**config.mk**
```make
export PLATFORM = ihp-sg13g2
export DESIGN_NAME = adder_req_scheduler
export DESIGN_NICKNAME = d
export VERILOG_FILES = /design/src/rtl/adder_sched_pkg.sv /design/src/rtl/adder_req_scheduler_arbiter.sv /design/src/rtl/adder_req_scheduler.sv
export SDC_FILE = /design/constraint.sdc
export NUM_CORES = 1
export LEC_CHECK = 0
export BUFFER_PORTS_ARGS = -buffer_cell sg13g2_buf_2
export CAP_MARGIN = 20
export CORE_MARGIN = 25
export CORE_UTILIZATION = 53
export CTS_CLUSTER_DIAMETER = 120
export DETAILED_ROUTE_END_ITERATION = 10
export GPL_ROUTABILITY_DRIVEN = 0
export PLACE_DENSITY = 0.86
export SLEW_MARGIN = 10
export SYNTH_ARGS = -nofsm -noshare
export SYNTH_HDL_FRONTEND = slang
export SYNTH_HIERARCHICAL = 1
export SYNTH_SLANG_ARGS = --single-unit
```
**constraint.sdc**
```tcl
create_clock -name clk -period 6.6 [get_ports clk]
set_clock_uncertainty 0.05 [all_clocks]
set_input_delay 1.98 -clock clk [delete_from_list [all_inputs] [get_ports clk]]
set_output_delay 1.98 -clock clk [all_outputs]
set_load 0.01 [all_outputs]
```
**src/rtl/adder_sched_pkg.sv**
```systemverilog
// Shared constants, FSM states and the tag that tracks each request through the adder pipeline.
package adder_sched_pkg;

  localparam int unsigned N_REQ_DEF   = 4;
  localparam int unsigned WIDTH_DEF   = 4;
  localparam int unsigned ADD_LAT_DEF = 2;

  // Tag ID is sized for the largest supported requester count so one struct serves every build.
  localparam int unsigned N_REQ_MAX = 8;
  localparam int unsigned ID_W      = $clog2(N_REQ_MAX);

  typedef enum logic [1:0] {
    RUN,
    DRAIN,
    DONE
  } sched_state_t;

  typedef struct packed {
    logic            valid;
    logic [ID_W-1:0] id;
  } tag_t;

endpackage

```
**src/rtl/adder_req_scheduler_arbiter.sv**
```systemverilog
// Round-robin arbiter: one-hot grant to the first requester at or after the pointer.
module rr_arbiter #(
  parameter int unsigned N = 4
) (
  input  logic         clk,
  input  logic         rst_n,
  input  logic [N-1:0] req,
  input  logic         advance,
  output logic [N-1:0] grant
);

  localparam int unsigned PTR_W = (N > 1) ? $clog2(N) : 1;

  logic [PTR_W-1:0] ptr_q, ptr_d;
  logic [N-1:0]     mask;
  logic [N-1:0]     hi_req;
  logic [N-1:0]     pick;
  logic             found;

  // Requests at or above the pointer win; otherwise wrap to the lowest index.
  always_comb begin
    mask = '0;
    for (int unsigned i = 0; i < N; i++) begin
      mask[i] = (PTR_W'(i) >= ptr_q);
    end
  end

  assign hi_req = req & mask;
  assign pick   = (|hi_req) ? hi_req : req;

  always_comb begin
    grant = '0;
    ptr_d = ptr_q;
    found = 1'b0;
    for (int unsigned i = 0; i < N; i++) begin
      if (pick[i] && !found) begin
        found    = 1'b1;
        grant[i] = 1'b1;
        ptr_d    = (i == N - 1) ? '0 : PTR_W'(i + 1);
      end
    end
  end

  always_ff @(posedge clk or negedge rst_n) begin
    if (!rst_n) begin
      ptr_q <= '0;
    end else if (advance) begin
      ptr_q <= ptr_d;
    end
  end

endmodule

```
**src/rtl/adder_req_scheduler.sv**
```systemverilog
// Shares one pipelined adder between N_REQ requesters; a tag pipe routes each result
// back to its issuer, and a drain sequence empties the pipeline on demand.
module adder_req_scheduler
  import adder_sched_pkg::*;
#(
  parameter int unsigned N_REQ   = N_REQ_DEF,
  parameter int unsigned WIDTH   = WIDTH_DEF,
  parameter int unsigned ADD_LAT = ADD_LAT_DEF
) (
  input  logic                        clk,
  input  logic                        reset,
  input  logic [N_REQ-1:0]            req_valid,
  input  logic [N_REQ-1:0][WIDTH-1:0] req_a,
  input  logic [N_REQ-1:0][WIDTH-1:0] req_b,
  input  logic [N_REQ-1:0]            req_cin,
  output logic [N_REQ-1:0]            req_ready,
  output logic [WIDTH-1:0]            add_a,
  output logic [WIDTH-1:0]            add_b,
  output logic                        add_cin,
  input  logic [WIDTH-1:0]            add_sum,
  input  logic                        add_cout,
  output logic [N_REQ-1:0]            rsp_valid,
  output logic [WIDTH-1:0]            rsp_sum,
  output logic                        rsp_cout,
  input  logic                        drain,
  output logic                        drain_done,
  output logic                        busy
);

  localparam int unsigned CNT_W = $clog2(ADD_LAT + 3);

  sched_state_t      state_q, state_d;
  logic              run_en;
  logic [N_REQ-1:0]  arb_req;
  logic [N_REQ-1:0]  grant;
  logic              accept;
  logic [ID_W-1:0]   gnt_id;
  logic [WIDTH-1:0]  a_sel, b_sel;
  logic              cin_sel;
  logic [WIDTH-1:0]  add_a_q, add_b_q;
  logic              add_cin_q;
  tag_t              tag_q [ADD_LAT+1];
  logic              rsp_fire;
  logic [N_REQ-1:0]  rsp_valid_q;
  logic [WIDTH-1:0]  rsp_sum_q;
  logic              rsp_cout_q;
  logic [CNT_W-1:0]  cnt_q, cnt_d;
  logic              busy_q;
  logic              drain_done_q;

  // Grants only in RUN; reset also masks the combinational ready path.
  assign run_en  = (state_q == RUN) && reset;
  assign arb_req = run_en ? req_valid : '0;
  assign accept  = |grant;

  rr_arbiter #(
    .N(N_REQ)
  ) u_arb (
    .clk    (clk),
    .rst_n  (reset),
    .req    (arb_req),
    .advance(accept),
    .grant  (grant)
  );

  always_comb begin
    gnt_id  = '0;
    a_sel   = '0;
    b_sel   = '0;
    cin_sel = 1'b0;
    for (int unsigned i = 0; i < N_REQ; i++) begin
      if (grant[i]) begin
        gnt_id  = ID_W'(i);
        a_sel   = req_a[i];
        b_sel   = req_b[i];
        cin_sel = req_cin[i];
      end
    end
  end

  // Operand registers hold between accepts; stale adder output is ignored via the tag.
  always_ff @(posedge clk or negedge reset) begin
    if (!reset) begin
      add_a_q   <= '0;
      add_b_q   <= '0;
      add_cin_q <= 1'b0;
    end else if (accept) begin
      add_a_q   <= a_sel;
      add_b_q   <= b_sel;
      add_cin_q <= cin_sel;
    end
  end

  always_ff @(posedge clk or negedge reset) begin
    if (!reset) begin
      for (int unsigned k = 0; k <= ADD_LAT; k++) begin
        tag_q[k] <= '0;
      end
    end else begin
      tag_q[0] <= '{valid: accept, id: gnt_id};
      for (int unsigned k = 1; k <= ADD_LAT; k++) begin
        tag_q[k] <= tag_q[k-1];
      end
    end
  end

  assign rsp_fire = tag_q[ADD_LAT].valid;

  always_ff @(posedge clk or negedge reset) begin
    if (!reset) begin
      rsp_valid_q <= '0;
      rsp_sum_q   <= '0;
      rsp_cout_q  <= 1'b0;
    end else begin
      rsp_valid_q <= rsp_fire ? (N_REQ'(1) << tag_q[ADD_LAT].id) : '0;
      if (rsp_fire) begin
        rsp_sum_q  <= add_sum;
        rsp_cout_q <= add_cout;
      end
    end
  end

  always_comb begin
    cnt_d = cnt_q;
    case ({accept, rsp_fire})
      2'b10:   cnt_d = cnt_q + CNT_W'(1);
      2'b01:   cnt_d = cnt_q - CNT_W'(1);
      default: cnt_d = cnt_q;
    endcase
  end

  always_ff @(posedge clk or negedge reset) begin
    if (!reset) begin
      cnt_q  <= '0;
      busy_q <= 1'b0;
    end else begin
      cnt_q  <= cnt_d;
      busy_q <= (cnt_d != '0);
    end
  end

  always_comb begin
    state_d = state_q;
    case (state_q)
      RUN:     if (drain) state_d = DRAIN;
      DRAIN:   if (cnt_q == '0) state_d = DONE;
      DONE:    state_d = drain ? DRAIN : RUN;
      default: state_d = RUN;
    endcase
  end

  always_ff @(posedge clk or negedge reset) begin
    if (!reset) begin
      state_q      <= RUN;
      drain_done_q <= 1'b0;
    end else begin
      state_q      <= state_d;
      drain_done_q <= (state_d == DONE);
    end
  end

  assign req_ready  = grant;
  assign add_a      = add_a_q;
  assign add_b      = add_b_q;
  assign add_cin    = add_cin_q;
  assign rsp_valid  = rsp_valid_q;
  assign rsp_sum    = rsp_sum_q;
  assign rsp_cout   = rsp_cout_q;
  assign drain_done = drain_done_q;
  assign busy       = busy_q;

endmodule

```
Word level (Yosys, flattened, before mapping)
Cells that the tools add are included.
Cells by class
  add/sub/neg operators: 2
  order comparisons: 3
  eq/ne operators: 5
  shifts and indexed selects: 1
  mux-type cells: 33
  bitwise operators: 1
  reduce and logical (&&, ||, !) cells: 14
Operators by type and width (number)
  $mux W4: 11
  $mux W2: 7
  $mux W1: 12
  $reduce_or A4 Y1: 2
  $eq A2 B2 Y1 const B: 3
  $pmux W2 S3: 1
  $pmux W3 S2: 1
  $and A4 B4 Y4: 1
  $eq A2 B1 Y1 const B: 2
  $ge A1 B2 Y1 const A: 2
  $logic_and A1 B1 Y1: 4
  $reduce_bool A4 Y1: 1
  $shl A1 B3 Y4 const A: 1
  $add A3 B1 Y3 const B: 1
  $logic_not A1 Y1: 3
  $logic_not A3 Y1: 1
  $mux W3: 1
  $reduce_bool A3 Y1: 1
  $sub A3 B1 Y3 const B: 1
  $ge A2 B2 Y1 const A: 1
  $logic_not A2 Y1: 1
  $reduce_and A2 Y1: 1
Word-level totals
  flip-flop bits (word level): 39
  input bits: 48
  output and inout port bits: 24
  logic and storage cells: 76

Depth between registers and ports, before layout
Gate-level depths: netlist of the first run.
  depth in word-level cells: 20
  mapped depth: 14
  mapped depth without buffers: 13

Hierarchy
Netlist of the first run, hierarchy kept.
Modules (own cells, without submodules)
  adder_req_scheduler: times used 1, cells an instance 148, area an instance 2723.0 um2, sequential area each 1616.6 um2
  rr_arbiter: times used 1, cells an instance 36, area an instance 395.5 um2, sequential area each 98.0 um2

Least setup slack after synthesis of the first run
Ideal clock, no wire load.
  path kind: input to output
  from: input reset
  to: output req_ready[3]
  data arrival time: 2.749 ns
  required time: 4.570 ns
  setup slack: 1.821 ns
  stages on the path: 7
  buffers on the path: 0
  cells stage by stage: inv_1 > nor3_1 > and2_1 > nor2b_2 > nor2_1 > a221oi_1 > nor2b_1
Between the ends
  word-level cells in the longest chain between the ends: 15
RTL lines
  start: declaration: RTL line adder_req_scheduler.sv:11  | input logic reset,
  $logic_and A1 B1 Y1 *: RTL line adder_req_scheduler.sv:52  | assign run_en = (state_q == RUN) && reset;
  $mux W4 *: RTL line adder_req_scheduler.sv:53  | assign arb_req = run_en ? req_valid : '0;
  named net arb_req[2]: RTL line adder_req_scheduler.sv:34  | logic [N_REQ-1:0] arb_req;
  $and A4 B4 Y4: RTL line adder_req_scheduler_arbiter.sv:28  | assign hi_req = req & mask;
  $reduce_or A4 Y1: RTL line adder_req_scheduler_arbiter.sv:29  | assign pick = (|hi_req) ? hi_req : req;
  $mux W4 *: RTL line adder_req_scheduler_arbiter.sv:29
  $mux W1: RTL line adder_req_scheduler_arbiter.sv:36  | if (pick[i] && !found) begin
  $logic_not A1 Y1: RTL line adder_req_scheduler_arbiter.sv:36
  $logic_and A1 B1 Y1: RTL line adder_req_scheduler_arbiter.sv:36
  $mux W1: RTL line adder_req_scheduler_arbiter.sv:36
  $logic_not A1 Y1: RTL line adder_req_scheduler_arbiter.sv:36
  $logic_and A1 B1 Y1: RTL line adder_req_scheduler_arbiter.sv:36
  $mux W1: RTL line adder_req_scheduler_arbiter.sv:36
  $logic_not A1 Y1: RTL line adder_req_scheduler_arbiter.sv:36
  $logic_and A1 B1 Y1 *: RTL line adder_req_scheduler_arbiter.sv:36
  $mux W1 *: RTL line adder_req_scheduler_arbiter.sv:36
  end: declaration: RTL line adder_req_scheduler.sv:16  | output logic [N_REQ-1:0] req_ready,
Mark *: on every way through the listed nets, which the timed path passes. The rest lies on a longest branch.

Final worst setup path of the first run
  from: input reset
  to: output req_ready[2]
Between the ends
  word-level cells in the longest chain between the ends: 12
RTL lines (RTL line)
  $logic_and A1 B1 Y1 *: adder_req_scheduler.sv:52
  $mux W4 *: adder_req_scheduler.sv:53
  named net arb_req[3]: adder_req_scheduler.sv:34
  $and A4 B4 Y4 *: adder_req_scheduler_arbiter.sv:28
  $reduce_or A4 Y1 *: adder_req_scheduler_arbiter.sv:29
  $mux W4 *: adder_req_scheduler_arbiter.sv:29
  $mux W1: adder_req_scheduler_arbiter.sv:36
  $logic_not A1 Y1: adder_req_scheduler_arbiter.sv:36
  $logic_and A1 B1 Y1: adder_req_scheduler_arbiter.sv:36
  $mux W1: adder_req_scheduler_arbiter.sv:36
  $logic_not A1 Y1: adder_req_scheduler_arbiter.sv:36
  $logic_and A1 B1 Y1 *: adder_req_scheduler_arbiter.sv:36
  $mux W1 *: adder_req_scheduler_arbiter.sv:36
Marked as above.

==> flow_summary.json, run 1 <==
{
  "synth_area_per_cell_um2": 17.0,
  "final_cell_mix": "71 x buf_2, 35 x dfrbpq_1, 32 x inv_1",
  "leakage_nw": 121,
  "port-buffer-count": 71,
  "cts.root.buffer_cell": "buf_4",
  "status": "completed",
  "antenna_found_initial": 0,
  "syn_to_final_growth_pct": 25.9,
  "netlist_area_mm2": 0.00312,
  "cts_resized": 0,
  "comb_power_share": 0.290,
  "top_usage_layer": "Metal2",
  "yosysSeqAreaShare": 0.550,
  "viasPerCell": 5.62,
  "clk_latency_ps": 220,
  "synth_fp_nets": 232,
  "min_period_ps": 5130,
  "die_w_um": 127,
  "grt_use_total": 0.0617,
  "drc": 0,
  "grtUsagemetal4": 0,
  "ir_worst_vdd_uv": 1170,
  "synth.distinct_cells": 25,
  "tap_cells": 0,
  "start_util": 0.573,
  "layout_commonest_cell": "buf_2",
  "startpoint_type": "primary input",
  "fin_ws_ps": 1470,
  "nNetsFinal": 320,
  "diodes": 0,
  "power_switching_mw": 0.205,
  "clkSinkCount": 35,
  "cts-hold-fix-buffers": 0,
  "grt_overflow": 0,
  "cp.arrival_ps": 3100,
  "tightestPinTransition_ps": 416,
  "detailedRoute.firstIterationViolations": 105,
  "fp-row-count": 19,
  "place_ws_ps": 1480,
  "drtPass1Iterations": 4,
  "io_pins": 72,
  "min_path_type": "flop to flop",
  "hpwl_um": 5810,
  "use_metal3": 0.108,
  "cts_setup_buffers": 0,
  "die-area_mm2": 0.0161,
  "crit_type": "primary input to primary output",
  "fin_hold_ws_ps": 146,
  "min_period_over_period": 0.778,
  "cp.required_ps": 4570,
  "slew_violations": 0,
  "grt_max_degree": 9,
  "fanout_violations": 0,
  "use_metal2": 0.143,
  "final_util": 0.721,
  "power_frac_seq": 0.582,
  "swShare": 0.264,
  "hold_violations": 0,
  "powerDensity_mw_per_mm2": 198,
  "synthCells": 184,
  "routedWlPerCell_um": 25.7,
  "p_int_mw": 0.572,
  "grt_pass1_wl_um": 10700,
  "rsz0062_at_grt": "false",
  "drt-total-wl_um": 7060,
  "critPathCaptureType": "primary output",
  "numCtsBuffers": 9,
  "htree_levels": 3,
  "synthTopCellsByArea": "dfrbpq_1 55%, nor2_1 5.8%, inv_1 4.7%",
  "dieHeight_um": 127,
  "yosys.area.top_type": "dfrbpq_1",
  "coreArea_mm2": 0.00545,
  "setup_viol": 0,
  "relSlewSlack": 0.834,
  "ys_seq_elements": 35,
  "yosysTopAreaCellShare": 0.550,
  "pwr-share-clk": 0.128,
  "drv_cap": 0,
  "drive_above_1_share": 0.302,
  "finalSetupTns_ps": 0,
  "cts_tree": "done",
  "grt_pass1_vias": 1635,
  "crit_fanout": 7,
  "yosys_warnings": 4,
  "ant_nets": 0,
  "cts_max_path_buffers": 2,
  "clkTransAtPathRegs_ps": 40,
  "max_freq_mhz": 195,
  "via_count": 1546
}
cells in the mapped netlist (all sizes together):
| cell | instances |
|---|---|
| nor3 | 5 |
| nand3 | 4 |
| inv | 28 |
| and2 | 8 |
| dfrbpq | 35 |
| nand2 | 1 |
| a21oi | 15 |
| or2 | 3 |
| nor4 | 2 |
| mux2 | 5 |
| and3 | 2 |
| a221oi | 10 |
| xnor2 | 3 |
| xor2 | 1 |
| nor2 | 25 |
| o21ai | 7 |
| a21o | 2 |
| nand2b | 5 |
| a22oi | 12 |
| nor2b | 3 |
| buf | 8 |
layer usage:
metal | wire, um | part of all wire
Metal2 | 3540 | 0.50
Metal5 | 0 | 0
Metal4 | 85 | 0.012
Metal3 | 3430 | 0.49
cells by family after synthesis:
logic type | synth area share
multiplexers | 0.0291
AND/OR/NAND/NOR | 0.162
AO/OA/AOI/OAI | 0.160
XOR/XNOR | 0.0186
buffers and inverters | 0.0803
flip-flops | 0.550
registers in the layout, summed over array words and instances, names as in the netlist:
register,cells
tag_q,8
add_a,4
add_b,4
rsp_sum,4
rsp_valid,4
cnt_q,3
u_arb/ptr_q,2
add_cin,1
busy,1
drain_done,1
rsp_cout,1
rsp_fire,1
state_q,1
power by group through the flow:
stage                     Combinational (mW)  Clock, mW  Sequential (mW)
after floorplan                        0.139          0            0.451
after global placement                 0.219          0            0.452
after detailed placement               0.227          0            0.454
after CTS                              0.226      0.101            0.452
after global routing                   0.253      0.111            0.459
final                                  0.225     0.0996            0.452
per-stage QoR:
step	power, mW	cells	cell area [um2]
finish	0.777	275	3930
global route	0.823	275	3930
CTS	0.779	275	3930
detailed placement	0.680	261	3770
global placement	0.672	261	3770
floorplan	0.590	184	3120
path summary, 6_finish.rpt:
check | from | endpoint | slack, ps | depth (start not counted)
min reg2reg | tag_q[8] | tag_q[4] | 150 | 0
max reg2reg | drain_done | u_arb/ptr_q[0] | 4500 | 11
min | tag_q[8] | tag_q[4] | 150 | 0
min in group asynchronous | reset | tag_q[7] | 1940 | 1
max in group asynchronous | reset | rsp_valid[1] | 3830 | 4
max | reset | req_ready[2] | 1470 | 8
worst max-delay path, stage by stage:
cell and delay, ps:
buf_2 110, inv_1 60, nor3_1 190, and2_1 230
o21ai_1 100, o21ai_1 150, inv_1 170, buf_2 120
final cells by class:
cell class | count | area, um2
clock buffers | 9 | 131
clock inverters | 5 | 27.2
fillers | 246 | 1520
inverters | 28 | 154
multi-input cells | 113 | 1150
flip-flops and latches | 35 | 1710
repair buffers | 85 | 746
No activity file was read; power rests on OpenSTA's default activity.
==> inputs of run 2 (changes only) <==
--- a/config.mk
+++ b/config.mk
@@ -5,14 +5,15 @@
 export SDC_FILE = /design/constraint.sdc
 export NUM_CORES = 1
 export LEC_CHECK = 0
+export ABC_AREA = 1
 export BUFFER_PORTS_ARGS = -buffer_cell sg13g2_buf_2
 export CAP_MARGIN = 20
 export CORE_MARGIN = 25
-export CORE_UTILIZATION = 53
+export CORE_UTILIZATION = 49
 export CTS_CLUSTER_DIAMETER = 120
 export DETAILED_ROUTE_END_ITERATION = 10
 export GPL_ROUTABILITY_DRIVEN = 0
-export PLACE_DENSITY = 0.86
+export PLACE_DENSITY = 0.81
 export SLEW_MARGIN = 10
 export SYNTH_ARGS = -nofsm -noshare
 export SYNTH_HDL_FRONTEND = slang
==> constraint.sdc (replaced) <==
create_clock -name clk -period 5.2 [get_ports clk]
set_clock_uncertainty 0.05 [all_clocks]
set_input_delay 1.56 -clock clk [delete_from_list [all_inputs] [get_ports clk]]
set_output_delay 1.56 -clock clk [all_outputs]
set_load 0.01 [all_outputs]
==> run 2 against run 1 <==
  * Largest power group unchanged
  * Largest cell class unchanged
  * Count of clock-buffer cells in the layout is the same
  * Combinational power rose by 46%
  * Setup slack lost 720 ps
  * Non-clock buffer count fell by 1
  * Critical path type unchanged
  * Final cell count decreased by 1.1%
==> flow_summary.json, run 2 <==
{
  "yosys.area.top_type": "dfrbpq_1",
  "min_from": "tag_q[5]",
  "place.detailed.instances": 258,
  "nNetsFinal": 317,
  "routedWlPerCell_um": 24.3,
  "clkSinkCount": 35,
  "cp.arrival_ps": 2840,
  "netlist_area_mm2": 0.00299,
  "drive_above_1_share": 0.349,
  "grt_max_degree": 9,
  "numCtsBuffers": 9,
  "synth_fp_nets": 225,
  "yosysSeqAreaShare": 0.573,
  "min_period_ps": 4450,
  "syn_to_final_growth_pct": 29.0,
  "synthMostInstantiatedCell": "nand2_1",
  "io_pins": 72,
  "viasPerCell": 5.34,
  "diodes": 0,
  "hpwl_um": 5580,
  "grt_pass1_vias": 1586,
  "synthCells": 177,
  "finalSetupTns_ps": 0,
  "cp_top_family": "simple AND/OR/NAND/NOR gates",
  "tap_cells": 0,
  "powerDensity_mw_per_mm2": 269,
  "synthTopCellsByArea": "dfrbpq_1 57%, nand2_1 9.2%, nand4_1 3.6%",
  "cts-hold-fix-buffers": 0,
  "coreArea_mm2": 0.00584,
  "antenna_found_initial": 0,
  "die_w_um": 128,
  "cts_max_path_buffers": 2,
  "max_freq_mhz": 225,
  "die-area_mm2": 0.0164,
  "cp.required_ps": 3590,
  "fillers": 299,
  "crit_slowest_cell": "nor2_1",
  "hold_violations": 0,
  "yosys_warnings": 4,
  "grtUsagemetal4": 0,
  "min_period_over_period": 0.856,
  "synth_area_per_cell_um2": 16.9,
  "yosysTopAreaCellShare": 0.573,
  "grt_use_total": 0.0584,
  "cp_num_buf_inv": 2,
  "cts_setup_buffers": 0,
  "drtPass1Iterations": 4,
  "port-buffer-count": 71,
  "rsz0062_at_grt": "false",
  "clk_latency_ps": 210,
  "ys_seq_elements": 35,
  "regMostFlops": "tag_q",
  "largest_register_ffs": 8,
  "htree_levels": 3,
  "multi_input_area_mm2": 0.00113,
  "ant_nets": 0,
  "grt_pass1_wl_um": 10100,
  "drt-total-wl_um": 6620,
  "top_usage_layer": "Metal2",
  "use_metal3": 0.0875,
  "clkTransAtPathRegs_ps": 40,
  "crit_fanout": 7,
  "synth_flop_cell": "dfrbpq_1",
  "final_cell_mix": "71 x buf_2, 38 x nand2_1, 35 x dfrbpq_1",
  "cts_tree": "done",
  "setup_viol": 0,
  "power_mw": 1.04,
  "crit_start": "reset",
  "synth.top_cells.by_count": "38 x nand2_1, 35 x dfrbpq_1, 18 x inv_1",
  "tightestPinTransition_ps": 249,
  "relSlewSlack": 0.901,
  "cts.root.buffer_cell": "buf_4",
  "ir_worst_vdd_uv": 2840,
  "fin_hold_ws_ps": 143,
  "dieHeight_um": 128,
  "cts_resized": 0,
  "grt_overflow": 0,
  "leakage_nw": 147,
  "use_metal2": 0.154,
  "fp-row-count": 20,
  "reg2reg_from": "drain_done",
  "detailedRoute.firstIterationViolations": 83,
  "critPathMaxStageDelay_ps": 220,
  "via_count": 1453,
  "drc": 0,
  "synth.distinct_cells": 23,
  "fanout_violations": 0,
  "crit_type": "primary input to primary output",
  "layout_commonest_cell": "buf_2",
  "drv_cap": 0,
  "stdcell_count": 272,
  "status": "completed",
  "min_path_type": "flop to flop",
  "crit_chain": "buf_2 > nand3_1 > nor2b_1 > a21oi_2 > nand3_1 > nand2_2 > nor2_2 > nand2_1 > nor2_1 > buf_2",
  "slew_violations": 0,
  "seq_area_mm2": 0.00171,
  "startpoint_type": "primary input",
  "start_util": 0.512,
  "critPathCaptureType": "primary output"
}
## run 2: cell count changes in the layout (fill, tap and decap cells not counted), sizes merged, moves of 8 or more
| cell | previous run | this run |
|---|---|---|
| and2 | 8 | 0 |
| nor2 | 25 | 9 |
| a21oi | 15 | 4 |
| nand3 | 4 | 12 |
| a221oi | 10 | 0 |
| nand2 | 1 | 43 |
| nand4 | 0 | 10 |
## run 2: layout make-up
type	instances	share of cell area
Clock inverter	5	0.00705
Sequential cell	35	0.444
Multi-Input combinational cell	118	0.292
Inverter	21	0.0320
Clock buffer	9	0.0338
Timing Repair Buffer	84	0.191
## run 2: path summary, 6_finish.rpt
check | endpoint | slack [ps] | depth (start not counted)
min in group asynchronous | add_a[1] | 1520 | 1
max in group asynchronous | state_q[0] | 3100 | 3
setup reg to reg | add_a[3] | 3090 | 16
hold / removal | tag_q[1] | 140 | 0
setup / recovery | req_ready[3] | 750 | 10
hold reg to reg | tag_q[1] | 140 | 0
## run 2: cells by family (layout without fill, tap and decap cells)
group	after synthesis	in the layout	share of synthesized area
compound gates	15	15	0.0544
xor+xnor	3	3	0.0145
buf+inv	24	119	0.0509
flops	35	35	0.573
mux	5	5	0.0303
simple gates	95	95	0.277
## run 2: where the power goes
part / internal (mW) / switching, mW
clock network: 0.0662 / 0.0604
registers: 0.540 / 0.0426
logic: 0.148 / 0.180
## run 2: per-stage QoR
step / area (um2) / worst slack [ps] / util
finish: 3860 / 748 / 0.661
global route: 3860 / 595 / 0.661
CTS: 3860 / 755 / 0.661
detailed placement: 3700 / 760 / 0.634
global placement: 3700 / 817 / 0.634
floorplan: 2990 / 1200 / -
## run 2: routing by layer
layer,routed length [um],share of wire
Metal5,0,0
Metal4,65,0.0098
Metal3,2700,0.41
Metal2,3860,0.58
==> inputs of run 3 (changes only) <==
==> constraint.sdc (replaced) <==
create_clock -name clk -period 4.5 [get_ports clk]
set_clock_uncertainty 0.05 [all_clocks]
set_input_delay 1.35 -clock clk [delete_from_list [all_inputs] [get_ports clk]]
set_output_delay 1.35 -clock clk [all_outputs]
set_load 0.01 [all_outputs]
==> run 3 against run 2 <==
  * Via count down 0.21%
  * Total power is 16% higher
  * Combinational power increased by 15%
  * Routed wire length shrank 1.0%
  * Clock power up 16%
  * Final area is the same
  * Sequential share of layout area stayed put
  * Setup slack got worse by 210 ps
  * Critical path depth did not move
  * Register-to-register slack got worse by 710 ps
  * Critical path type unchanged
  * Critical endpoint unchanged
==> flow_summary.json, run 3 (synthesized netlist as in run 2, its figures left out) <==
{
  "r2r_cells": 16,
  "cp.arrival_ps": 2570,
  "syn_to_final_growth_pct": 29.0,
  "final_cell_mix": "71 x buf_2, 38 x nand2_1, 35 x dfrbpq_1",
  "dr_wl_metal3_um": 2870,
  "ant_nets": 0,
  "cts_max_path_buffers": 2,
  "layout_commonest_cell": "buf_2",
  "cp_top_family": "simple AND/OR/NAND/NOR gates",
  "numCtsBuffers": 9,
  "drtPass1Iterations": 4,
  "stdcell_area_mm2": 0.00386,
  "hpwl_um": 5530,
  "max_freq_mhz": 252,
  "tightestPinTransition_ps": 236,
  "cts_tree": "done",
  "grt_overflow": 0,
  "place_ws_ps": 542,
  "place_area_mm2": 0.00370,
  "min_period_over_period": 0.881,
  "dieHeight_um": 128,
  "viasPerCell": 5.33,
  "start_util": 0.512,
  "rrSetupSlack_ps": 2380,
  "drc": 0,
  "stdcell_count": 272,
  "status": "completed",
  "critPathMaxStageDelay_ps": 210,
  "power_mw": 1.20,
  "grt_pass1_vias": 1576,
  "io_pins": 72,
  "crit_fanout": 7,
  "routedWlPerCell_um": 24.1,
  "place.detailed.instances": 258,
  "min_period_ps": 3970,
  "min_path_type": "flop to flop",
  "crit_slowest_cell": "nor2_1",
  "crit_start": "reset",
  "startpoint_type": "primary input",
  "reg2reg_from": "state_q[0]",
  "whs_path_depth": 0,
  "regMostFlops": "tag_q",
  "clk_latency_ps": 210,
  "rsz0062_at_grt": "false",
  "wirelength_metal2_um": 3650,
  "die_w_um": 128,
  "fanout_violations": 0,
  "largest_register_ffs": 8,
  "fillers": 315,
  "drt-total-wl_um": 6560,
  "diodes": 0,
  "slew_violations": 0,
  "die-area_mm2": 0.0164,
  "leakage_nw": 143,
  "relSlewSlack": 0.906,
  "detailedRoute.firstIterationViolations": 88,
  "powerDensity_mw_per_mm2": 311,
  "cp_num_buf_inv": 2,
  "crit_chain": "buf_2 > nand3_1 > nor2b_1 > a21oi_2 > nand3_1 > nand2_2 > nor2_2 > nand2_1 > nor2_1 > buf_2",
  "clkTransAtPathRegs_ps": 40,
  "cts_setup_buffers": 0,
  "cp.depth": 10,
  "hold_violations": 0,
  "cts.root.buffer_cell": "buf_4",
  "grt_max_degree": 9,
  "finalSetupTns_ps": 0,
  "drv_cap": 0,
  "cts_resized": 0,
  "nNetsFinal": 317,
  "wl_metal4_um": 39,
  "via_count": 1450,
  "clkSinkCount": 35,
  "fp-row-count": 20,
  "r2r-end": "add_b[3]",
  "coreArea_mm2": 0.00584,
  "crit_type": "primary input to primary output",
  "port-buffer-count": 71,
  "endpoint": "req_ready[3]",
  "grt_use_total": 0.0575,
  "drive_above_1_share": 0.349,
  "cts-hold-fix-buffers": 0,
  "antenna_found_initial": 0,
  "fin_ws_ps": 535,
  "critPathCaptureType": "primary output",
  "ir_worst_vdd_uv": 3130,
  "tap_cells": 0,
  "cp.required_ps": 3100,
  "setup_viol": 0,
  "grt_pass1_wl_um": 10100,
  "htree_levels": 3
}
[run 3: cell counts in the layout (fill, tap and decap cells not counted)]
Identical to the previous run, type by type.
[run 3: stage by stage]
stage | util | hold WS (ps)
2_1_floorplan | - | 134
3_3_place_gp | 0.634 | 134
3_5_place_dp | 0.634 | 134
4_1_cts | 0.661 | 146
5_1_grt | 0.661 | 151
6_report | 0.661 | 147
[run 3: layer usage]
layer	GRT usage	share of wire	up-vias
Metal5	0	0	-
Metal4	0	0.0059	0
Metal3	0.0906	0.44	10
Metal2	0.146	0.56	638
Metal1	-	-	802
[run 3: final cells by class]
class                      instances  area (um2)  area share
multi-input combinational        118        1130       0.292
sequential                        35        1710       0.444
clock buffer                       9         131      0.0338
clock inverter                     5        27.2     0.00705
inverter                          21         123      0.0320
timing repair buffer              84         738       0.191
[run 3: how the worst min path moves through the flow]
stage	from	to	slack, ps
after floorplan	tag_q[7]	rsp_fire	130
after global placement	tag_q[11]	tag_q[7]	130
after detailed placement	tag_q[11]	tag_q[7]	130
after CTS	tag_q[11]	tag_q[7]	150
after global routing	tag_q[5]	tag_q[1]	150
final	tag_q[11]	tag_q[7]	150
[run 3: report_power, final]
| part | total, mW | internal (mW) | switching, mW |
|---|---|---|---|
| sequential | 0.674 | 0.624 | 0.0499 |
| clock | 0.147 | 0.0765 | 0.0707 |
| combinational | 0.378 | 0.171 | 0.207 |
